===== config.mk =====
export PLATFORM = asap7
export DESIGN_NAME = commit_monitor
export DESIGN_NICKNAME = d
export VERILOG_FILES = /design/src/rtl/commit_monitor_pkg.sv /design/src/rtl/commit_monitor_trace_fifo.sv /design/src/rtl/commit_monitor.sv
export SDC_FILE = /design/constraint.sdc
export NUM_CORES = 1
export LEC_CHECK = 0
export BUFFER_PORTS_ARGS = -buffer_cell BUFx4_ASAP7_75t_R
export CAP_MARGIN = 20
export CORE_UTILIZATION = 40
export CORNER = BC
export CTS_CLUSTER_SIZE = 20
export DETAILED_ROUTE_END_ITERATION = 7
export MAX_ROUTING_LAYER = M5
export SLEW_MARGIN = 20
export SYNTH_ARGS = -nofsm -noshare
export SYNTH_HDL_FRONTEND = slang
export SYNTH_SLANG_ARGS = --single-unit

===== constraint.sdc =====
# times in ps, capacitances in fF
create_clock -name clk -period 375 [get_ports clk]
set_clock_uncertainty 20 [all_clocks]
set_input_delay 37.5 -clock clk [delete_from_list [all_inputs] [get_ports clk]]
set_output_delay 37.5 -clock clk [all_outputs]
set_load 10 [all_outputs]

===== src/rtl/commit_monitor_pkg.sv =====
// Shared constants for the commit monitor: state codes, default PC width and small helpers.
package commit_monitor_pkg;

  localparam int PC_WIDTH_DEF = 32;

  localparam logic [1:0] ST_IDLE = 2'b00;
  localparam logic [1:0] ST_RUN  = 2'b01;
  localparam logic [1:0] ST_ERR  = 2'b10;
  localparam logic [1:0] ST_HANG = 2'b11;

  // Only IDLE and RUN can take a retirement; ERR and HANG hold until cleared.
  function automatic logic state_accepts(input logic [1:0] st);
    return (st == ST_IDLE) || (st == ST_RUN);
  endfunction

  function automatic int entry_width(input int pc_width);
    return 2 * pc_width;
  endfunction

endpackage


===== src/rtl/commit_monitor_trace_fifo.sv =====
// Circular trace buffer: overwrite-oldest on full, show-ahead head, sticky overflow flag.
module trace_fifo
  import commit_monitor_pkg::*;
#(
  parameter int WIDTH = 64,
  parameter int DEPTH = 16
) (
  input  logic                   clk,
  input  logic                   rst,
  input  logic                   clear,
  input  logic                   push,
  input  logic [WIDTH-1:0]       push_data,
  input  logic                   pop,
  output logic                   rd_valid,
  output logic [WIDTH-1:0]       rd_data,
  output logic [$clog2(DEPTH):0] count,
  output logic                   overflow
);

  localparam int AW = $clog2(DEPTH);

  logic [WIDTH-1:0] mem_r [DEPTH];
  logic [AW-1:0]    head_r;
  logic [AW-1:0]    tail_r;
  logic [AW:0]      count_r;
  logic             overflow_r;
  logic             full_s;
  logic             do_pop_s;

  // Full/empty qualification of the request lines.
  always_comb begin
    full_s   = (count_r == (AW+1)'(DEPTH));
    do_pop_s = pop && (count_r != '0);
  end

  // Storage is written at the tail on every push; no reset needed, reads are gated by count.
  always_ff @(posedge clk) begin
    if (push && !clear) begin
      mem_r[tail_r] <= push_data;
    end
  end

  // Pointer, count and overflow bookkeeping; a push into a full buffer drops the oldest entry.
  always_ff @(posedge clk or posedge rst) begin
    if (rst) begin
      head_r     <= '0;
      tail_r     <= '0;
      count_r    <= '0;
      overflow_r <= 1'b0;
    end else if (clear) begin
      head_r     <= '0;
      tail_r     <= '0;
      count_r    <= '0;
      overflow_r <= 1'b0;
    end else begin
      if (push) begin
        tail_r <= tail_r + AW'(1'b1);
      end
      if (push && do_pop_s) begin
        head_r <= head_r + AW'(1'b1);
      end else if (push && full_s) begin
        head_r     <= head_r + AW'(1'b1);
        overflow_r <= 1'b1;
      end else if (push) begin
        count_r <= count_r + (AW+1)'(1'b1);
      end else if (do_pop_s) begin
        head_r  <= head_r + AW'(1'b1);
        count_r <= count_r - (AW+1)'(1'b1);
      end
    end
  end

  assign rd_valid = (count_r != '0);
  assign rd_data  = rd_valid ? mem_r[head_r] : '0;
  assign count    = count_r;
  assign overflow = overflow_r;

endmodule


===== src/rtl/commit_monitor.sv =====
// Retirement-stream monitor: PC chain check, retirement counter, hang detection and a trace buffer.
module commit_monitor
  import commit_monitor_pkg::*;
#(
  parameter int PC_WIDTH = PC_WIDTH_DEF,
  parameter int DEPTH    = 16,
  parameter int TIMEOUT  = 1024
) (
  input  logic                   clk,
  input  logic                   rst,
  input  logic                   commit_i,
  input  logic [PC_WIDTH-1:0]    commit_pc_i,
  input  logic [PC_WIDTH-1:0]    commit_pre_pc_i,
  input  logic                   clear_i,
  input  logic                   rd_en_i,
  output logic                   rd_valid_o,
  output logic [PC_WIDTH-1:0]    rd_pc_o,
  output logic [PC_WIDTH-1:0]    rd_npc_o,
  output logic [$clog2(DEPTH):0] trace_cnt_o,
  output logic                   overflow_o,
  output logic [31:0]            commit_cnt_o,
  output logic [1:0]             state_o,
  output logic [PC_WIDTH-1:0]    err_pc_o,
  output logic [PC_WIDTH-1:0]    exp_pc_o
);

  localparam int EW = entry_width(PC_WIDTH);
  localparam int IW = $clog2(TIMEOUT + 1);

  logic [1:0]          state_r;
  logic [31:0]         commit_cnt_r;
  logic [PC_WIDTH-1:0] exp_pc_r;
  logic [PC_WIDTH-1:0] err_pc_r;
  logic [IW-1:0]       idle_r;
  logic                accept_s;
  logic                chain_ok_s;
  logic [EW-1:0]       rd_data_s;

  // The first commit out of IDLE skips the chain check.
  always_comb begin
    chain_ok_s = (state_r == ST_IDLE) || (commit_pc_i == exp_pc_r);
    accept_s   = commit_i && !clear_i && state_accepts(state_r) && chain_ok_s;
  end

  // FSM, counters and captured PCs; clear_i outranks any commit in the same cycle.
  always_ff @(posedge clk or posedge rst) begin
    if (rst) begin
      state_r      <= ST_IDLE;
      commit_cnt_r <= 32'd0;
      exp_pc_r     <= '0;
      err_pc_r     <= '0;
      idle_r       <= '0;
    end else if (clear_i) begin
      state_r      <= ST_IDLE;
      commit_cnt_r <= 32'd0;
      exp_pc_r     <= '0;
      err_pc_r     <= '0;
      idle_r       <= '0;
    end else begin
      if (accept_s) begin
        commit_cnt_r <= commit_cnt_r + 32'd1;
        exp_pc_r     <= commit_pre_pc_i;
      end
      case (state_r)
        ST_IDLE: begin
          idle_r <= '0;
          if (commit_i) begin
            state_r <= ST_RUN;
          end
        end
        ST_RUN: begin
          if (commit_i) begin
            idle_r <= '0;
            if (!chain_ok_s) begin
              state_r  <= ST_ERR;
              err_pc_r <= commit_pc_i;
            end
          end else if (idle_r >= IW'(TIMEOUT - 1)) begin
            // The TIMEOUT-th consecutive idle cycle ends the run.
            state_r <= ST_HANG;
            idle_r  <= '0;
          end else begin
            idle_r <= idle_r + IW'(1'b1);
          end
        end
        default: begin
          idle_r <= '0;
        end
      endcase
    end
  end

  trace_fifo #(
    .WIDTH (EW),
    .DEPTH (DEPTH)
  ) u_trace (
    .clk       (clk),
    .rst       (rst),
    .clear     (clear_i),
    .push      (accept_s),
    .push_data ({commit_pc_i, commit_pre_pc_i}),
    .pop       (rd_en_i),
    .rd_valid  (rd_valid_o),
    .rd_data   (rd_data_s),
    .count     (trace_cnt_o),
    .overflow  (overflow_o)
  );

  assign rd_pc_o      = rd_data_s[EW-1:PC_WIDTH];
  assign rd_npc_o     = rd_data_s[PC_WIDTH-1:0];
  assign commit_cnt_o = commit_cnt_r;
  assign state_o      = state_r;
  assign err_pc_o     = err_pc_r;
  assign exp_pc_o     = exp_pc_r;

endmodule


==> results_dict.tcl, run 1 <==
set metrics [dict create \
    place_ws_ps -1.230 \
    cpMaxStageDelayCell "DFFASRHQNx1" \
    ys_seq_area_frac 0.4287 \
    irDropWorstVdd_v 0.007006 \
    first_pass_iters 5 \
    layout-drive-gt1-share 0.3720 \
    drt_iter0_drc 1205 \
    coreArea_um2 1994 \
    cts-root-buf "BUFx16f" \
    worstMarginPinSlew_ps 228.0 \
    internal_power_uw 10640 \
    port_buffers 237 \
    clk_pin_slew_ps 15 \
    drc 0 \
    critPathMaxFanout 75 \
    p_comb_frac 0.413 \
    critical_path.max_stage_delay_ps 47 \
    multiInputGateArea_um2 395.4 \
    ys.flop_type "DFFHQNx1" \
    die_h_um 46.84 \
    die_area_um2 2194 \
    drt-vias-per-instance 8.272 \
    rows 165 \
    period_share 1.108 \
    grt_overflow_total 0 \
    totalWireLength_mm 22.84 \
    wl_m4_mm 2.469 \
    hold_viol 0 \
    seqPwrFrac 0.325 \
    cp-end-kind "primary output" \
    fillers 9657 \
    detail-route-antenna-nets 0 \
    synth_comb_area_leader "compound AO/OA/AOI/OAI gates" \
    ys_ff_latch 1146 \
    synth-async-reset-ratio 0.1065 \
    cts_made_buffers 68 \
    fin_nets 6626 \
    crit_chain "BUFx6f -> BUFx12f -> AND2x2 -> AO21x1 -> OA21x2 -> OAI21x1 -> OA211x2 -> OA21x2 -> BUFx6f" \
    synth.avg_cell_area_um2 0.1320 \
    grt_max_degree 76 \
    fin_ws_ps -40.57 \
    drv_slew 0 \
    cp.arrival_ps 358 \
    ios 238 \
    slew_headroom 0.2874 \
    synthAdderAreaFrac 0.0005075 \
    ys_types 37 \
    area_delta_synth_final_pct 12.01 \
    start_kind "flip-flop" \
    use_m3 0.2429 \
    wl_per_cell_um 3.262 \
    seq_area_um2 344.8 \
    post-dp-hpwl_mm 14.07 \
    synth_compound_area_frac 0.2827 \
    power_leakage_uw 0.6501 \
    busiest_layer "M2" \
    rsz0062_at_grt "true" \
    syn-cell-area_um2 804.3 \
    htreeDepth 3 \
    cts_sinks 1146 \
    grt_first_pass_wirelength_mm 32.12 \
    switchingPower_uw 5721 \
    finalSetupViolCount 64 \
    p_clk_frac 0.262 \
    m2_usage 0.2866 \
    synth_xor_area_frac 0.01254 \
    p_per_area_nw_per_um2 18160 \
    clk_latency_ps 84 \
    crit_required_ps 318 \
    wl_m2_mm 8.921 \
    cts_max_path_buffers 3 \
    place_congestion 0.6556 \
    fmax_mhz 2406 \
    violations "negative setup slack" \
    die_w_um 46.84 \
    synthCells 6093 \
    use_m4 0.03354 \
    drv_cap 0 \
    synth_simple_gate_area_share 0.1937 \
    route.m3.wl_mm 11.00 \
    grt_pass1_vias 49560 \
    p_sw_frac 0.3497 \
    path_class "flip-flop to primary output" \
    cts_tree "built" \
    start_util 0.4033 \
    whs_ps 12.48 \
    hold_class "primary input to flip-flop" \
    status "finished with violations" \
    period_minus_slack_ps 415.6 \
    yosys_warnings 1 \
    insertedDiodeCount 0 \
    dr_total_vias 57910 \
    grt.total_usage 0.1554 \
]
[layer usage]
layer	up-vias	share of wire
M7	-	0
M1	21010	-
M2	33100	0.39
M6	0	0
M3	3441	0.48
M5	0	0.020
M4	367	0.11
[power groups by stage]
stage | Clock (µW) | Combinational, µW | Sequential (µW)
2_1_floorplan | 0 | 4590 | 5440
3_3_place_gp | 0 | 5850 | 5470
3_5_place_dp | 0 | 5850 | 5470
4_1_cts | 4310 | 6450 | 5320
5_1_grt | 4450 | 6950 | 5330
6_report | 4290 | 6760 | 5310
[critical path, delay by kind of cell, from the launching register on]
family,cells,cell delay [ps]
buf+inv,3,59
flops,1,47
simple gates,1,39
compound gates,5,81
[final cells by class]
cell class	instances	area share
Multi-Input combinational cell	4089	0.4388
Sequential cell	1146	0.3828
Timing Repair Buffer	851	0.1066
Clock buffer	96	0.03530
Inverter	273	0.01364
Tap cell	413	0.01337
Tie cell	122	0.005923
Clock inverter	7	0.002881
Timing Repair inverter	4	0.0006312
[timing repair]
| action | in CTS | in global routing |
|---|---|---|
| cloned | 27 | 16 |
| setup buffers | 14 | 17 |
| setup endpoints to repair | 64 | 65 |
| pin swaps | 20 | 14 |
| endpoints found under the hold margin | 1232 | 0 |
| gates resized for setup | 206 | 103 |
| hold buffers | 239 | 0 |
[kinds of logic (layout without fill, tap and decap cells)]
group | Yosys count | in the layout
compound gates | 2275 | 2275
flops | 1146 | 1146
xor+xnor | 60 | 60
simple gates | 1752 | 1752
fa+ha+maj | 2 | 2
other cells | 1 | 122
buf+inv | 857 | 1231
[sequential cells by signal, summed over array words and instances (netlist names)]
signal and cells:
err_pc_o 32, u_trace.tail_r 4, u_trace.head_r 4, idle_r 10
u_trace.mem_r 1024, u_trace.overflow 1, u_trace.count 5, commit_cnt_o 32
exp_pc_o 32, state_o 2
[cell usage after synthesis (13+ instances only)]
master | n | area (µm²)
NOR2x1 | 522 | 45.66
OA21x2 | 744 | 75.93
INVx1 | 273 | 11.94
XOR2x1 | 32 | 5.599
DFFHQNx1 | 1024 | 298.6
BUFx4f | 16 | 1.866
OR4x1 | 56 | 5.715
OR3x1 | 31 | 2.712
BUFx6f | 53 | 7.727
OAI21x1 | 312 | 36.39
OR2x2 | 13 | 1.137
BUFx12f | 26 | 6.823
AND3x1 | 29 | 2.537
BUFx2 | 372 | 27.12
NAND2x1 | 655 | 57.30
AND2x2 | 411 | 35.95
DFFASRHQNx1 | 122 | 46.25
OA211x2 | 262 | 30.56
AND4x1 | 17 | 1.735
XNOR2x2 | 26 | 4.170
AO21x1 | 944 | 82.58
BUFx3 | 114 | 9.973
[final timing paths]
| check | start | to | slack, ps | cells after the start |
|---|---|---|---|---|
| hold reg to reg | err_pc_o[29] | err_pc_o[29] | 18 | 1 |
| setup reg to reg | exp_pc_o[3] | u_trace.mem_r[14][22] | 2 | 11 |
| min in group asynchronous | rst | idle_r[1] | 21 | 8 |
| hold / removal | commit_pre_pc_i[4] | u_trace.mem_r[2][4] | 12 | 5 |
| max in group asynchronous | rst | exp_pc_o[14] | 196 | 9 |
| setup / recovery | u_trace.head_r[0] | rd_npc_o[10] | -41 | 9 |
[per-stage QoR]
step / instances / utilization / total power, µW / setup TNS [ps] / instance area [µm²]
finish: 7001 / 0.4517 / 16360 / -1202 / 900.9
global route: 7001 / 0.4517 / 16720 / -1424 / 900.9
CTS: 6968 / 0.4484 / 16080 / -1129 / 894.3
detailed placement: 6585 / 0.4165 / 11320 / -1.230 / 830.6
global placement: 6585 / 0.4165 / 11310 / -1.111 / 830.6
floorplan: 6214 / - / 10030 / 0 / 809.7
[layout by cell type, fill, tap and decap left out, types with 3 or more instances in the layout]
cell | Yosys | final
DFFHQNx1 | 1024 | 1024
AO21x1 | 944 | 944
OA21x2 | 744 | 744
NAND2x1 | 655 | 654
NOR2x1 | 522 | 522
AND2x2 | 411 | 389
OAI21x1 | 312 | 312
INVx1 | 273 | 266
OA211x2 | 262 | 262
BUFx2 | 372 | 260
BUFx6f | 53 | 212
BUFx4 | 0 | 177
BUFx3 | 114 | 151
DFFASRHQNx1 | 122 | 122
TIEHIx1 | 1 | 122
BUFx24 | 0 | 68
OR4x1 | 56 | 48
BUFx12f | 26 | 35
XOR2x1 | 32 | 32
OR3x1 | 31 | 31
AND3x1 | 29 | 28
XNOR2x2 | 26 | 26
BUFx4f | 16 | 25
AND2x4 | 0 | 22
AND4x1 | 17 | 15
OR2x2 | 13 | 13
BUFx16f | 0 | 11
OR4x2 | 0 | 8
AOI21x1 | 6 | 6
OR5x2 | 0 | 6
AND5x2 | 5 | 5
OR5x1 | 10 | 4
INVx2 | 0 | 3
OA31x2 | 3 | 3
BUFx5 | 3 | 3
CKINVDCx12 | 0 | 3
BUFx10 | 0 | 3
(Power assumes the default switching activity.)
==> inputs of run 2 (changes only) <==
--- a/config.mk
+++ b/config.mk
@@ -12,6 +12,7 @@
 export CTS_CLUSTER_SIZE = 20
 export DETAILED_ROUTE_END_ITERATION = 7
 export MAX_ROUTING_LAYER = M5
+export PLACE_DENSITY_LB_ADDON = 0.2
 export SLEW_MARGIN = 20
 export SYNTH_ARGS = -nofsm -noshare
 export SYNTH_HDL_FRONTEND = slang
==> run 2 against run 1 <==
Net effect: the flow still finishes with violations (negative setup slack); first-iteration DRC count down 4.3%; utilization up 0.17 points; final area up 0.39%; via count up 0.44%; largest power group unchanged; highest routed layer unchanged.
==> results_dict.tcl, run 2 (synthesis results as in run 1) <==
set metrics [dict create \
    start_util 0.4033 \
    largest_reg_flops 1024 \
    totalWireLength_mm 23.42 \
    grt_overflow_total 0 \
    clk_latency_ps 79 \
    fmax_mhz 2556 \
    insertedDiodeCount 0 \
    status "finished with violations" \
    cts_made_buffers 67 \
    clk_pin_slew_ps 16 \
    slew_headroom 0.3260 \
    coreArea_um2 1994 \
    place_ws_ps 8.545 \
    die_w_um 46.84 \
    rsz0062_at_grt "true" \
    period_minus_slack_ps 391.2 \
    wl_m4_mm 2.486 \
    cts_sinks 1146 \
    tns_ps -425.0 \
    wl_per_cell_um 3.344 \
    crit_required_ps 318 \
    final_cell_mix "DFFHQNx1 (1024), AO21x1 (944), OA21x2 (744), NAND2x1 (654), NOR2x1 (522)" \
    irDropWorstVdd_v 0.006804 \
    grt.total_usage 0.1587 \
    drt-vias-per-instance 8.304 \
    grt_first_pass_wirelength_mm 32.58 \
    port_buffers 237 \
    fin_util 0.4535 \
    layout-drive-gt1-share 0.3724 \
    cp-end-kind "primary output" \
    first_pass_iters 4 \
    wl_m2_mm 9.371 \
    cp.arrival_ps 334 \
    fin_nets 6635 \
    rows 165 \
    drt_iter0_drc 1153 \
    grt_pass1_vias 49460 \
    die_h_um 46.84 \
    critPathMaxFanout 66 \
    path_class "flip-flop to primary output" \
    route.m3.wl_mm 11.13 \
    period_share 1.043 \
    fin_ws_ps -16.19 \
    post-dp-hpwl_mm 14.43 \
    area_delta_synth_final_pct 12.44 \
    power_leakage_uw 0.6565 \
    fillers 9676 \
    hold_class "primary input to flip-flop" \
    cts-root-buf "BUFx16f" \
    die_area_um2 2194 \
    grt_max_degree 74 \
    hold_viol 0 \
    place_congestion 0.6388 \
    cts_tree "built" \
    final_common_cell "DFFHQNx1" \
    drv_slew 0 \
    ios 238 \
    largest-register "u_trace.mem_r" \
    start_kind "flip-flop" \
    p_per_area_nw_per_um2 18280 \
    dr_total_vias 58170 \
    htreeDepth 3 \
    drv_cap 0 \
    detail-route-antenna-nets 0 \
    violations "negative setup slack" \
    cts_max_path_buffers 3 \
    drc 0 \
    worstMarginPinSlew_ps 215.7 \
    finalSetupViolCount 58 \
]
[run 2: layout make-up]
| type | count | area, µm² | share of cell area |
|---|---|---|---|
| multi-input combinational | 4089 | 397.7 | 0.4398 |
| sequential | 1146 | 344.8 | 0.3813 |
| timing repair buffer | 863 | 99.09 | 0.1096 |
| clock buffer | 97 | 32.95 | 0.03643 |
| inverter | 273 | 12.25 | 0.01354 |
| tap | 413 | 12.04 | 0.01332 |
| tie | 122 | 5.336 | 0.005900 |
| timing repair inverter | 2 | 0.1458 | 0.0001612 |
[run 2: timing repair]
item | in CTS | in global routing
gates resized for setup | 283 | 86
endpoints found under the hold margin | 1150 | 0
cloned | 36 | 19
hold buffers | 225 | 0
setup buffers | 24 | 26
pin swaps | 54 | 62
setup endpoints to repair | 64 | 65
[run 2: per-stage QoR]
step / instance area (µm²) / hold slack (ps) / instances / total power, µW
final: 904.4 / 15.29 / 7005 / 16530
after global routing: 904.4 / 6.965 / 7005 / 16890
after CTS: 896.3 / 0.4347 / 6965 / 16310
after detailed placement: 829.6 / 18.06 / 6583 / 11340
after global placement: 829.6 / 18.00 / 6583 / 11340
after floorplan: 809.7 / 16.87 / 6214 / 10030
[run 2: final timing paths]
kind	cells after the start	slack, ps	startpoint	endpoint
worst max-delay path	4	-16	u_trace.head_r[3]	rd_pc_o[2]
worst min-delay path	5	15	commit_pc_i[2]	u_trace.mem_r[2][34]
worst max register to register	10	-4	exp_pc_o[12]	u_trace.mem_r[3][7]
worst min register to register	1	18	err_pc_o[26]	err_pc_o[26]
max in group asynchronous	7	250	rst	err_pc_o[22]
min in group asynchronous	7	15	rst	idle_r[7]
[run 2: per-layer routing]
layer | vias to the layer above | part of all wire | global-route usage
M7 | - | 0 | -
M6 | 0 | 0 | -
M5 | 0 | 0.019 | 0.01792
M4 | 348 | 0.11 | 0.03268
M3 | 3464 | 0.48 | 0.2444
M2 | 33340 | 0.40 | 0.2997
M1 | 21020 | - | -
[run 2: critical path, cell delays in order, from the launching register on]
cell and delay, ps:
DFFASRHQNx1 49, BUFx6f 27, OA211x2 71, OA21x2 18, BUFx4 25
[run 2: power by group]
part           internal [µW]  leakage [µW]  total (µW)  switching (µW)
Combinational           3170         0.481        6930            3750
Sequential              5030         0.142        5320             283
Clock                   2600        0.0336        4280            1690
==> inputs of run 3 (changes only) <==
--- a/config.mk
+++ b/config.mk
@@ -13,6 +13,7 @@
 export DETAILED_ROUTE_END_ITERATION = 7
 export MAX_ROUTING_LAYER = M5
 export PLACE_DENSITY_LB_ADDON = 0.2
+export RECOVER_POWER = 25
 export SLEW_MARGIN = 20
 export SYNTH_ARGS = -nofsm -noshare
 export SYNTH_HDL_FRONTEND = slang
==> run 3 against run 2 <==
Net effect: the run still ends with negative setup slack unresolved; sequential power about the same; non-clock buffer count unchanged; global-route usage unchanged; worst hold slack got worse by 1.2 ps; utilization decreased by 0.29 points; largest cell class unchanged.
==> results_dict.tcl, run 3 (synthesis results as in run 1) <==
set metrics [dict create \
    grt_max_degree 74 \
    whs_ps 14.05 \
    period_minus_slack_ps 392.0 \
    fmax_mhz 2551 \
    largest-register "u_trace.mem_r" \
    final_common_cell "DFFHQNx1" \
    cts_max_path_buffers 3 \
    detail-route-antenna-nets 0 \
    largest_reg_flops 1024 \
    port_buffers 237 \
    wl_per_cell_um 3.346 \
    route.m3.wl_mm 11.13 \
    irDropWorstVdd_v 0.006815 \
    slew_headroom 0.3272 \
    crit_required_ps 318 \
    start_util 0.4033 \
    drt_iter0_drc 1141 \
    hold_start "commit_pc_i[2]" \
    clk_pin_slew_ps 18 \
    status "finished with violations" \
    fin_nets 6635 \
    htreeDepth 3 \
    power.total_uw 16500 \
    grt_first_pass_wirelength_mm 32.58 \
    cts_tree "built" \
    rows 165 \
    die_area_um2 2194 \
    reg2reg_slack_ps -14 \
    wl_m2_mm 9.484 \
    place_ws_ps 8.545 \
    startpoint "u_trace.head_r[3]" \
    layout-drive-gt1-share 0.3703 \
    cts-root-buf "BUFx16f" \
    totalWireLength_mm 23.44 \
    stdcell_count 7005 \
    ios 238 \
    violations "negative setup slack" \
    grt_pass1_vias 49460 \
    hold_class "primary input to flip-flop" \
    grt.total_usage 0.1587 \
    place_inst 6583 \
    finalSetupViolCount 91 \
    fin_ws_ps -16.96 \
    die_w_um 46.84 \
    fin_util 0.4506 \
    rsz0062_at_grt "true" \
    cts_sinks 1146 \
    cp.arrival_ps 334 \
    post-dp-hpwl_mm 14.43 \
    first_pass_iters 6 \
    critPathMaxFanout 66 \
    drv_slew 0 \
    drt-vias-per-instance 8.284 \
    period_share 1.045 \
    final_cell_mix "DFFHQNx1 (1024), AO21x1 (944), OA21x2 (744), NAND2x1 (654), NOR2x1 (522)" \
    cp-end-kind "primary output" \
    cts_made_buffers 67 \
    place_congestion 0.6388 \
    clk_latency_ps 80 \
    area_delta_synth_final_pct 11.73 \
    r2r_start "exp_pc_o[16]" \
    start_kind "flip-flop" \
    drv_cap 0 \
    die_h_um 46.84 \
    p_per_area_nw_per_um2 18360 \
    dr_total_vias 58030 \
    grt_overflow_total 0 \
    hold_viol 0 \
    wl_m4_mm 2.384 \
    topRoutingLayerUsed "M5" \
    path_class "flip-flop to primary output" \
    power_leakage_uw 0.6488 \
    coreArea_um2 1994 \
    worstMarginPinSlew_ps 215.3 \
    drc 0 \
    insertedDiodeCount 0 \
]
[run 3: cell count changes in the layout (fill, tap and decap cells not counted), moves of 4 or more]
cell and delta:
BUFx2 +126, BUFx4 -104, BUFx6f -15, BUFx3 -6
AND5x1 +5, AND5x2 -5, OR4x1 +4, OR4x2 -4
[run 3: area by class of cell]
type	instances	area [µm²]
clock buffers	97	32.95
fillers	9755	1096
inverters	273	12.20
multi-input cells	4089	396.7
flip-flops and latches	1146	344.8
well taps	413	12.04
tie cells	122	5.336
repair buffers	863	94.51
repair inverters	2	0.1458
[run 3: timing repair]
action | in CTS | in global routing
hold endpoints to repair | 1150 | 0
resized for setup | 283 | 86
setup buffers | 24 | 26
hold buffers | 225 | 0
cloned | 36 | 19
setup endpoints to repair | 64 | 65
pin swaps | 54 | 62
[run 3: per-stage QoR]
stage          cell area, µm²  setup TNS (ps)
3_5_place_dp            829.6               0
6_report                898.7          -641.1
4_1_cts                 896.3           -1034
3_3_place_gp            829.6               0
5_1_grt                 898.7           -1407
2_1_floorplan           809.7               0
[run 3: layer usage]
metal / GRT usage / vias up
M1: - / 21020
M2: 0.2997 / 33270
M3: 0.2444 / 3389
M4: 0.03268 / 353
M5: 0.01792 / 0
M6: - / 0
M7: - / -
[run 3: power breakdown]
group          switching, µW  internal (µW)  total [µW]
sequential               284           5030        5320
clock                   1690           2600        4290
combinational           3750           3140        6900
total                   5720          10800       16500
[run 3: worst paths after layout]
| check | depth (start not counted) | end |
|---|---|---|
| max | 4 | rd_pc_o[2] |
| min | 5 | u_trace.mem_r[2][34] |
| max reg2reg | 10 | u_trace.mem_r[0][5] |
| min reg2reg | 1 | err_pc_o[26] |
| max in group asynchronous | 7 | exp_pc_o[21] |
| min in group asynchronous | 7 | u_trace.count[4] |
[run 3: critical path: stages, from the launching register on]
cell and delay (ps):
DFFASRHQNx1 50, BUFx6f 27, OA211x2 70, OA21x2 18
BUFx4 25
